<file path="config.mk">
export PLATFORM = asap7
export DESIGN_NAME = timer_sched
export DESIGN_NICKNAME = d
export VERILOG_FILES = /design/src/rtl/timer_sched_pkg.sv /design/src/rtl/rr_arbiter.sv /design/src/rtl/timer_sched.sv
export SDC_FILE = /design/constraint.sdc
export NUM_CORES = 1
export LEC_CHECK = 0
export BUFFER_PORTS_ARGS = -buffer_cell BUFx2_ASAP7_75t_R
export CELL_PAD_IN_SITES_DETAIL_PLACEMENT = 1
export CELL_PAD_IN_SITES_GLOBAL_PLACEMENT = 1
export CORE_ASPECT_RATIO = 1.4
export CORE_UTILIZATION = 30
export CORNER = WC
export DETAILED_ROUTE_END_ITERATION = 10
export GPL_TIMING_DRIVEN = 0
export PLACE_DENSITY = 0.63
export SYNTH_ARGS = -nofsm -noshare
export SYNTH_HDL_FRONTEND = slang
export SYNTH_SLANG_ARGS = --single-unit
</file>
<file path="constraint.sdc">
# times in ps, capacitances in fF
create_clock -name clk -period 465 [get_ports clk]
set_input_delay 69.75 -clock clk [delete_from_list [all_inputs] [get_ports clk]]
set_output_delay 69.75 -clock clk [all_outputs]
set_load 2 [all_outputs]
</file>
<file path="src/rtl/timer_sched_pkg.sv">
// timer_sched_pkg: shared types and constants for the timer scheduler slice.
//   state_t   : scheduler FSM states (IDLE, RUN, DONE)
//   DEF_NREQ  : default number of requesters
//   DEF_WIDTH : default counter / terminal-count width
//   ow_width  : width of an owner index for n requesters (at least 1 bit)
package timer_sched_pkg;

   typedef enum logic [1:0] {
      IDLE = 2'd0,
      RUN  = 2'd1,
      DONE = 2'd2
   } state_t;

   localparam int unsigned DEF_NREQ  = 4;
   localparam int unsigned DEF_WIDTH = 8;

   function automatic int unsigned ow_width(input int unsigned n);
      return (n > 1) ? $clog2(n) : 1;
   endfunction

endpackage

</file>
<file path="src/rtl/rr_arbiter.sv">
// rr_arbiter: combinational round-robin pick.
// Ports:
//   req   in  NREQ  request bits
//   ptr   in  OW    highest-priority position; search runs upward with wrap
//   valid out 1     some request is pending
//   gnt   out NREQ  one-hot winner (0 when no request)
//   idx   out OW    winner index (0 when no request)
module rr_arbiter
   import timer_sched_pkg::*;
#(
   parameter  int unsigned NREQ = DEF_NREQ,
   localparam int unsigned OW   = ow_width(NREQ)
) (
   input  logic [NREQ-1:0] req,
   input  logic [OW-1:0]   ptr,
   output logic            valid,
   output logic [NREQ-1:0] gnt,
   output logic [OW-1:0]   idx
);

   int unsigned w_pos;

   always_comb begin
      valid = 1'b0;
      gnt   = '0;
      idx   = '0;
      w_pos = 0;
      for (int unsigned k = 0; k < NREQ; k++) begin
         w_pos = (32'(ptr) + k) % NREQ;
         if (!valid && req[w_pos]) begin
            valid = 1'b1;
            idx   = OW'(w_pos);
         end
      end
      if (valid) gnt[idx] = 1'b1;
   end

endmodule

</file>
<file path="src/rtl/timer_sched.sv">
// timer_sched: round-robin scheduler sharing one interval counter between
// NREQ requesters. The owner's terminal count is latched at grant; the
// counter runs 0..tc_l, then done pulses to the owner for one cycle.
// Ports:
//   clk   in  1           system clock (posedge)
//   rst   in  1           asynchronous active-high reset
//   req   in  NREQ        request level per requester
//   tc    in  NREQ*WIDTH  packed terminal counts, requester i at [i*WIDTH +: WIDTH]
//   abort in  1           cancel current run without done
//   grant out NREQ        one-hot owner, 0 when idle
//   owner out OW          index of current/last owner
//   busy  out 1           high in RUN and DONE
//   count out WIDTH       current counter value
//   done  out NREQ        one-cycle end-of-run pulse to the owner
module timer_sched
   import timer_sched_pkg::*;
#(
   parameter  int unsigned NREQ  = DEF_NREQ,
   parameter  int unsigned WIDTH = DEF_WIDTH,
   localparam int unsigned OW    = ow_width(NREQ)
) (
   input  logic                  clk,
   input  logic                  rst,
   input  logic [NREQ-1:0]       req,
   input  logic [NREQ*WIDTH-1:0] tc,
   input  logic                  abort,
   output logic [NREQ-1:0]       grant,
   output logic [OW-1:0]         owner,
   output logic                  busy,
   output logic [WIDTH-1:0]      count,
   output logic [NREQ-1:0]       done
);

   state_t            r_state, w_state_nx;
   logic [NREQ-1:0]   r_grant, w_grant_nx;
   logic [OW-1:0]     r_owner, w_owner_nx;
   logic [WIDTH-1:0]  r_count, w_count_nx;
   logic [NREQ-1:0]   r_done,  w_done_nx;
   logic [OW-1:0]     r_ptr,   w_ptr_nx;
   logic [WIDTH-1:0]  r_tc_l,  w_tc_nx;
   logic              r_busy;

   logic              w_valid;
   logic [NREQ-1:0]   w_gnt;
   logic [OW-1:0]     w_idx;

   rr_arbiter #(.NREQ(NREQ)) u_arb (
      .req   (req),
      .ptr   (r_ptr),
      .valid (w_valid),
      .gnt   (w_gnt),
      .idx   (w_idx)
   );

   always_ff @(posedge clk or posedge rst) begin
      if (rst) r_state <= IDLE;
      else     r_state <= w_state_nx;
   end

   always_comb begin
      w_state_nx = r_state;
      w_grant_nx = r_grant;
      w_owner_nx = r_owner;
      w_count_nx = r_count;
      w_done_nx  = '0;
      w_ptr_nx   = r_ptr;
      w_tc_nx    = r_tc_l;
      unique case (r_state)
         IDLE: begin
            w_grant_nx = '0;
            w_count_nx = '0;
            if (w_valid) begin
               w_state_nx = RUN;
               w_grant_nx = w_gnt;
               w_owner_nx = w_idx;
               w_tc_nx    = tc[32'(w_idx)*WIDTH +: WIDTH];
               w_ptr_nx   = (32'(w_idx) == NREQ-1) ? '0 : w_idx + OW'(1);
            end
         end
         RUN: begin
            // Cancellation outranks the terminal-count compare.
            if (abort || !req[r_owner]) begin
               w_state_nx = IDLE;
               w_grant_nx = '0;
               w_count_nx = '0;
            end else if (r_count == r_tc_l) begin
               w_state_nx = DONE;
               w_done_nx  = r_grant;
               w_count_nx = '0;
            end else begin
               w_count_nx = r_count + WIDTH'(1);
            end
         end
         DONE: begin
            w_state_nx = IDLE;
            w_grant_nx = '0;
            w_count_nx = '0;
         end
         default: begin
            w_state_nx = IDLE;
            w_grant_nx = '0;
            w_count_nx = '0;
         end
      endcase
   end

   always_ff @(posedge clk or posedge rst) begin
      if (rst) begin
         r_grant <= '0;
         r_owner <= '0;
         r_count <= '0;
         r_done  <= '0;
         r_ptr   <= '0;
         r_tc_l  <= '0;
         r_busy  <= 1'b0;
      end else begin
         r_grant <= w_grant_nx;
         r_owner <= w_owner_nx;
         r_count <= w_count_nx;
         r_done  <= w_done_nx;
         r_ptr   <= w_ptr_nx;
         r_tc_l  <= w_tc_nx;
         r_busy  <= (w_state_nx != IDLE);
      end
   end

   assign grant = r_grant;
   assign owner = r_owner;
   assign busy  = r_busy;
   assign count = r_count;
   assign done  = r_done;

endmodule

</file>
# --- After elaboration in Yosys (flattened, before gate mapping) ---
# Cells that the tools add are included.
word_totals:
  reg_bits: 31
  latch_bits: 0
  ramBits: 0
  mem_bits_ro: 0
  output_inout_bits: 19
  word_cells: 71
  memories: 0
op_classes:
  add_sub_neg: 5
  mul: 0
  div_mod_pow: 0
  n_lt_le_gt_ge: 7
  n_eq_ne: 4
  n_shift: 1
  n_mux: 34
  bitwise: 0
  n_reduce_logical: 12
op_table:
  columns: ["op", "n"]
  rows:
  - ["$shiftx 32x6->8", 1]
  - ["$mux 8", 3]
  - ["$mux 4", 5]
  - ["$lt 2x3->1 const B", 6]
  - ["$mux 2", 8]
  - ["$bmux 1 s2", 5]
  - ["$mux 1", 10]
  - ["$add 8x1->8 const B", 1]
  - ["$eq 8x8->1", 1]
  - ["$pmux 4 s2", 1]
  - ["$add 2x1->2 const B", 2]
  - ["$add 2x2->2 const B", 2]
  - ["$logic_and 1x1->1", 4]
  - ["$logic_not 1->1", 4]
  - ["$pmux 2 s2", 1]
  - ["$demux 1 s2", 1]
  - ["$eq 2x1->1 const B", 1]
  - ["$eq 2x2->1 const B", 1]
  - ["$ge 2x1->1 const B", 1]
  - ["$logic_not 2->1", 1]
  - ["$ne 2x2->1 const B", 1]
  - ["$reduce_and 2->1", 1]
  - ["$reduce_bool 2->1", 1]
  - ["$logic_or 1x1->1", 1]

# --- Depth between registers and ports, before layout ---
# Gate-level depths: netlist of the first run.
logic_depth:
  word_depth: 18
  ltp_mapped: 8

# --- By module ---
# A second synthesis of the first run with hierarchy kept.
unflattened:
  cells_unflattened: 221
  hier_area_um2: 28.970
modules_own_cells:
  columns: ["mod", "instances", "cells_per_inst", "area_each_um2", "seq_area_each_um2"]
  rows:
  - ["timer_sched", 1, 189, 25.996, 11.751]
  - ["rr_arbiter", 1, 32, 2.974, 0.000]

# --- Least setup slack after synthesis of the first run ---
# No wires, ideal clock.
synth_timing:
  path_kind: "register to register"
  startpoint: "reg r_owner[0], in the netlist owner[0]"
  endpoint: "reg r_count[2], in the netlist count[2]"
  setup_time_ps: 35.9
  arrival_ps: 366.7
  t_required_ps: 429.1
  slack_ps: 62.4
  path_stages_with_launch: 6
  synth_period_minus_slack_ps: 402.6
  path_cell_list: "DFFASRHQNx1 > NAND2x1 > OA211x2 > OR5x1 > AOI21x1 > AND3x1"
synth_via:
  elab_chain_len: 6
synth_rtl:
  columns: ["item", "line_no", "source"]
  rows:
  - ["start: declaration", "timer_sched.sv:36", "logic [OW-1:0] r_owner, w_owner_nx;"]
  - ["start signal: assignment", "timer_sched.sv:118", "r_owner <= w_owner_nx;"]
  - ["$bmux 1 s2", "timer_sched.sv:82", "if (abort || !req[r_owner]) begin"]
  - ["$mux 1 (implied by the code)", "timer_sched.sv:82", null]
  - ["$logic_not 1->1", "timer_sched.sv:82", null]
  - ["$logic_or 1x1->1", "timer_sched.sv:82", null]
  - ["$mux 8", "timer_sched.sv:82", null]
  - ["$mux 8", "timer_sched.sv:68", "unique case (r_state)"]
  - ["net w_count_nx[2]", "timer_sched.sv:37", "logic [WIDTH-1:0] r_count, w_count_nx;"]
  - ["end signal: assignment", "timer_sched.sv:119", "r_count <= w_count_nx;"]
  - ["end: declaration", "timer_sched.sv:37", null]
# The timed path passes the listed nets, and every way through them passes these cells. The select of a mux whose other input is x is not followed.
# A chain may end at the register's enable or synchronous reset.

# --- Worst setup path in the final report of the first run ---
layout_timing:
  startpoint: "reg r_owner[0], in the netlist owner[0]"
  endpoint: "reg r_count[6], in the netlist count[6]"
# Same word-level chain as after synthesis.

==> flow_summary.yaml, run 1 <==
worst_setup_path:
  r2r_start: "owner[0]"
  slowest_stage: "DFFASRHQNx1"
  critPathMaxFanout: 9
  worstPathRequired_ps: 515
  critical-path-top-delay-family: "simple AND/OR/NAND/NOR gates"
  critical_path_class: "reg2reg"
  critPathBufInv: 0
  crit_chain: "NAND2x1 -> OA211x2 -> OR5x1 -> AOI21x1 -> AND3x1"
  cp-start-kind: "flip-flop"
  cp-startpoint: "owner[0]"
  critPathMaxStageDelay_ps: 114
  endpoint_kind: "flip-flop"
  arrival_ps: 499
global_routing:
  use_m4_pct: 2.102
  grtUsagem2_pct: 11.12
  grt_pass1_vias: 2259
  globalRoutem3Util_pct: 13.35
  gr-usage-all-layers_pct: 5.991
  grt-ovfl-total: 0
  grt_max_degree: 17
  grt_pass1_wl_um: 1066
  grt.busiest_layer: "M3"
sta:
  max_freq_mhz: 2225
  hold_violations: 0
  holdWs_ps: 10.24
  slew_viol_final: 0
  grt_setup_unrepaired: "no"
  skew_ps: 5.611
  fin_crit_sh_pct: 96.65
  worst_slew_pin_slew_ps: 130.8
  min_period_ps: 449.4
  setup_viol: 0
  slew_headroom_pct: 59.11
  setup_tns_ps: 0
yosys:
  synth_warnings: 1
  ys_ff_latch: 31
  yosysSeqAreaShare_pct: 40.79
  synthCells: 207
  synth.cell_area_um2: 28.81
  avgSynthCellArea_um2: 0.1392
  synthArstFlopShare_pct: 100.0
  ys_types: 30
  synth_ff_type: "DFFASRHQNx1"
power_and_ir_drop:
  internal_power_w: 0.0001941
  power_w: 0.0003073
  p_sw_share_pct: 36.73
  p_leak_nw: 371.3
  p_comb_share_pct: 54.3
  vdd_drop_max_mv: 1.786
  p_seq_share_pct: 29.4
  p_clk_share_pct: 16.3
  pwr_density_cell_mw_per_mm2: 8139
  p_sw_w: 0.0001129
clock_tree:
  cts.repair.resized: 0
  cts_tree: "done"
  cts_buffers: 5
  postCtsHoldBufs: 0
  postCtsSetupRepairBufs: 0
  htreeDepth: 2
  cts_root_buf: "BUFx4"
  clock_sinks: 31
  clock_path_buffers: 2
  clock_latency_ps: 79
  clk_pin_slew_worst_paths_ps: 33
routing:
  drt_wl_total_um: 653
  firstDrtPassIters: 4
  drc: 0
  routedWlPerCell_um: 1.696
  routed_via_density: 5.683
  vias: 2188
  ant_nets: 0
  drtIter0Drc: 47
floorplanning:
  dieArea_um2: 139.8
  ioPinCount: 58
  core_um2: 93.08
  die_x_um: 10.28
  die_y_um: 13.60
  start_util_pct: 30.95
  rows: 42
layout:
  final_common_cell: "BUFx2"
  finalNetCount: 339
  final_cells: 385
  diodes: 0
  final_core_util_pct: 40.57
  mostFrequentLayoutCells: "BUFx2 (67), OA211x2 (35), INVx1 (32)"
  drive_above_1_share_pct: 49.17
  syn2layout_area_growth_pct: 31.07
  fillers: 621
placed_design:
  globalplace.congestion: 0.5223
  hpwlAfterDp_um: 561.1
  io_buffers: 55
  place_inst: 377
job:
  timing.max_cap.violations: 0
hold_path:
  hp-class: "in2async"
run_status:
  status: "finished, final reports clean"
==> path summary, 6_finish.rpt <==
path / to / slack, ps / cells after the start
max: count[6] / 16 / 5
min: grant[3] / 10 / 2
max reg2reg: count[6] / 16 / 5
min reg2reg: done[2] / 88 / 1
max in group asynchronous: r_ptr[0] / 354 / 3
min in group clk: r_tc_l[0] / 53 / 3
==> sequential cells by signal (all words and copies together), names as in the netlist <==
signal,flops
r_ptr,2
grant,4
done,4
count,8
r_state,2
r_tc_l,8
owner,2
busy,1
==> cell usage after synthesis (3+ instances only) <==
library cell / instances / area [µm²]
OR2x2: 5 / 0.4374
OR3x1: 3 / 0.2624
XNOR2x2: 10 / 1.604
OA211x2: 35 / 4.082
NAND2x1: 10 / 0.8748
AND3x1: 6 / 0.5249
BUFx2: 12 / 0.8748
OA21x2: 4 / 0.4082
DFFASRHQNx1: 31 / 11.75
NOR2x1: 4 / 0.3499
AO221x1: 8 / 1.166
AO21x1: 13 / 1.137
BUFx6f: 4 / 0.5832
AO32x1: 4 / 0.4666
AND2x2: 6 / 0.5249
INVx1: 33 / 1.443
==> area by class of cell <==
class | count | area [µm²] | area share (%)
Tie cell | 31 | 1.356 | 3.591
Clock buffer | 7 | 0.8894 | 2.355
Buffer | 17 | 1.545 | 4.093
Tap cell | 84 | 2.449 | 6.486
Timing Repair Buffer | 56 | 4.214 | 11.16
Sequential cell | 31 | 11.75 | 31.12
Clock inverter | 1 | 0.07290 | 0.1931
Inverter | 35 | 1.575 | 4.170
Multi-Input combinational cell | 123 | 13.91 | 36.83
==> layer usage <==
layer  part of all wire [%]  wire [µm]
M6                        0          0
M5                      3.8         25
M4                      6.4         42
M3                       53        343
M7                        0          0
M2                       37        241
==> power by group through the flow <==
stage	logic (W)	clock network, W	registers (W)
floorplan	0.000139	0	0.0000895
global placement	0.000167	0	0.0000915
detailed placement	0.000169	0	0.0000918
CTS	0.000169	0.0000510	0.0000908
global route	0.000178	0.0000533	0.0000920
finish	0.000167	0.0000502	0.0000904
==> kinds of logic (layout without fill, tap and decap cells) <==
logic type,Yosys count,count (layout),synth area share [%]
XOR/XNOR,11,11,6.123
flip-flops,31,31,40.79
AO/OA/AOI/OAI,72,72,29.30
other,1,31,0.1518
buffers and inverters,52,116,10.78
AND/OR/NAND/NOR,40,40,12.85
==> stage by stage <==
step / instance area [µm²] / worst slack, ps
2_1_floorplan: 30.12 / 62.40
3_3_place_gp: 36.58 / 19.48
3_5_place_dp: 36.80 / 18.34
4_1_cts: 37.76 / 14.38
5_1_grt: 37.76 / 0.2391
6_report: 37.76 / 15.59
Power figures use the tool's default switching activity.
==> run 2: changes to the inputs <==
- CORE_UTILIZATION: 30 -> 42
- PLACE_DENSITY: 0.63 -> 0.82
==> run 2 against run 1 <==
Net effect: largest power group unchanged; non-clock buffer count increased by 1; highest routed layer unchanged; flip-flop and latch count unchanged; combinational power about the same; utilization increased by 16 points; critical path type unchanged; fmax increased by 1.2%; final cell count decreased by 3.4%.
==> flow_summary.yaml, run 2 (synthesized netlist as in run 1, its figures left out) <==
routing:
  ant_nets: 0
  vias: 2182
  drt_wl_total_um: 624
  drtIter0Drc: 29
  routed_via_density: 5.866
  routedWlPerCell_um: 1.677
  drc: 0
  firstDrtPassIters: 3
power_and_ir_drop:
  p_leak_nw: 370.1
  p_sw_w: 0.0001118
  internal_power_w: 0.0001874
  p_sw_share_pct: 37.31
  p_clk_share_pct: 14.3
  p_comb_share_pct: 55.5
  pwr_density_cell_mw_per_mm2: 8023
  power_w: 0.0002996
  p_seq_share_pct: 30.1
  vdd_drop_max_mv: 1.898
sta:
  slew_viol_final: 0
  worst_slew_pin_slew_ps: 128.4
  max_freq_mhz: 2251
  fin_crit_sh_pct: 95.52
  setup_viol: 0
  slew_headroom_pct: 59.87
  grt_setup_unrepaired: "no"
  skew_ps: 9.503
  setup_tns_ps: 0
  min_period_ps: 444.2
  hold_violations: 0
floorplanning:
  core_um2: 65.83
  start_util_pct: 43.76
  die_y_um: 11.80
  rows: 35
  ioPinCount: 58
  die_x_um: 8.999
  dieArea_um2: 106.2
layout:
  drive_above_1_share_pct: 49.34
  final_common_cell: "BUFx2"
  fillers: 494
  final_core_util_pct: 56.72
  mostFrequentLayoutCells: "BUFx2 (73), OA211x2 (35), INVx1 (32)"
  diodes: 0
  syn2layout_area_growth_pct: 29.61
  finalNetCount: 340
clock_tree:
  htreeDepth: 2
  cts_tree: "done"
  cts_root_buf: "BUFx2"
  clk_pin_slew_worst_paths_ps: 47
  cts_buffers: 5
  clock_latency_ps: 76
  clock_path_buffers: 2
  cts.repair.resized: 0
  clock_sinks: 31
worst_setup_path:
  critical_path_class: "reg2reg"
  endpoint_kind: "flip-flop"
  worstPathRequired_ps: 518
  cp-start-kind: "flip-flop"
  regToRegSetupSlack_ps: 21
  arrival_ps: 497
  critPathMaxFanout: 9
placed_design:
  globalplace.congestion: 0.5390
  hpwlAfterDp_um: 547.9
  io_buffers: 55
run_status:
  status: "finished, final reports clean"
global_routing:
  grt_pass1_wl_um: 1027
  gr-usage-all-layers_pct: 7.688
  grt-ovfl-total: 0
  grt_max_degree: 23
  grt_pass1_vias: 2218
hold_path:
  hp-class: "in2async"
job:
  timing.max_cap.violations: 0
[run 2: changes by cell type in the layout (fill, tap and decap cells not counted), sizes merged]
cell	previous run	this run
BUF	80	81
[run 2: layout make-up]
class / count / area (µm²) / area share, %
Multi-Input combinational cell: 123 / 13.91 / 37.25
Sequential cell: 31 / 11.75 / 31.47
Timing Repair Buffer: 57 / 4.345 / 11.64
Tap cell: 70 / 2.041 / 5.467
Inverter: 35 / 1.575 / 4.217
Buffer: 17 / 1.545 / 4.139
Tie cell: 31 / 1.356 / 3.631
Clock buffer: 7 / 0.7436 / 1.991
Clock inverter: 1 / 0.07290 / 0.1952
[run 2: layer usage]
layer,routed length (µm),share of wire [%],global-route usage [%],vias up
M7,0,0,0,-
M3,343,55,17.27,104
M1,-,-,-,881
M2,206,33,14.48,1174
M6,0,0,0,0
M5,21,3.4,2.511,0
M4,52,8.3,2.976,23
[run 2: through the flow]
| stage | worst slack, ps | hold slack (ps) | area [µm²] | std cells |
|---|---|---|---|---|
| final | 20.82 | 27.47 | 37.34 | 372 |
| after global routing | 2.001 | 26.24 | 37.34 | 372 |
| after CTS | 15.00 | 0.5944 | 37.27 | 371 |
| after detailed placement | 18.20 | 85.28 | 36.45 | 363 |
| after global placement | 25.32 | 84.99 | 36.17 | 362 |
| after floorplan | 62.40 | 82.62 | 30.12 | 237 |
[run 2: critical path, cell delays in order, from the launching register on]
cell and delay (ps):
DFFASRHQNx1 120, NAND2x1 21, OA211x2 53, OR5x1 100, AOI21x1 70, AND3x1 56
[run 2: path summary, 6_finish.rpt]
| kind | from | end | depth (start not counted) |
|---|---|---|---|
| max reg2reg | owner[0] | count[6] | 5 |
| min reg2reg | grant[2] | done[2] | 1 |
| min | rst | count[3] | 3 |
| min in group clk | abort | busy | 3 |
| max | owner[0] | count[6] | 5 |
| max in group asynchronous | rst | r_ptr[0] | 4 |
[run 2: power groups by stage]
stage | Combinational [W] | Sequential [W] | Clock (W)
CTS | 0.000168 | 0.0000905 | 0.0000433
global route | 0.000176 | 0.0000917 | 0.0000450
floorplan | 0.000139 | 0.0000895 | 0
detailed placement | 0.000168 | 0.0000918 | 0
finish | 0.000166 | 0.0000903 | 0.0000429
global placement | 0.000166 | 0.0000914 | 0
[run 2: what timing repair did]
action | 4_1_cts | 5_1_grt
hold buffers | 0 | 1
endpoints found under the hold margin | 0 | 6
setup buffers | 0 | 0
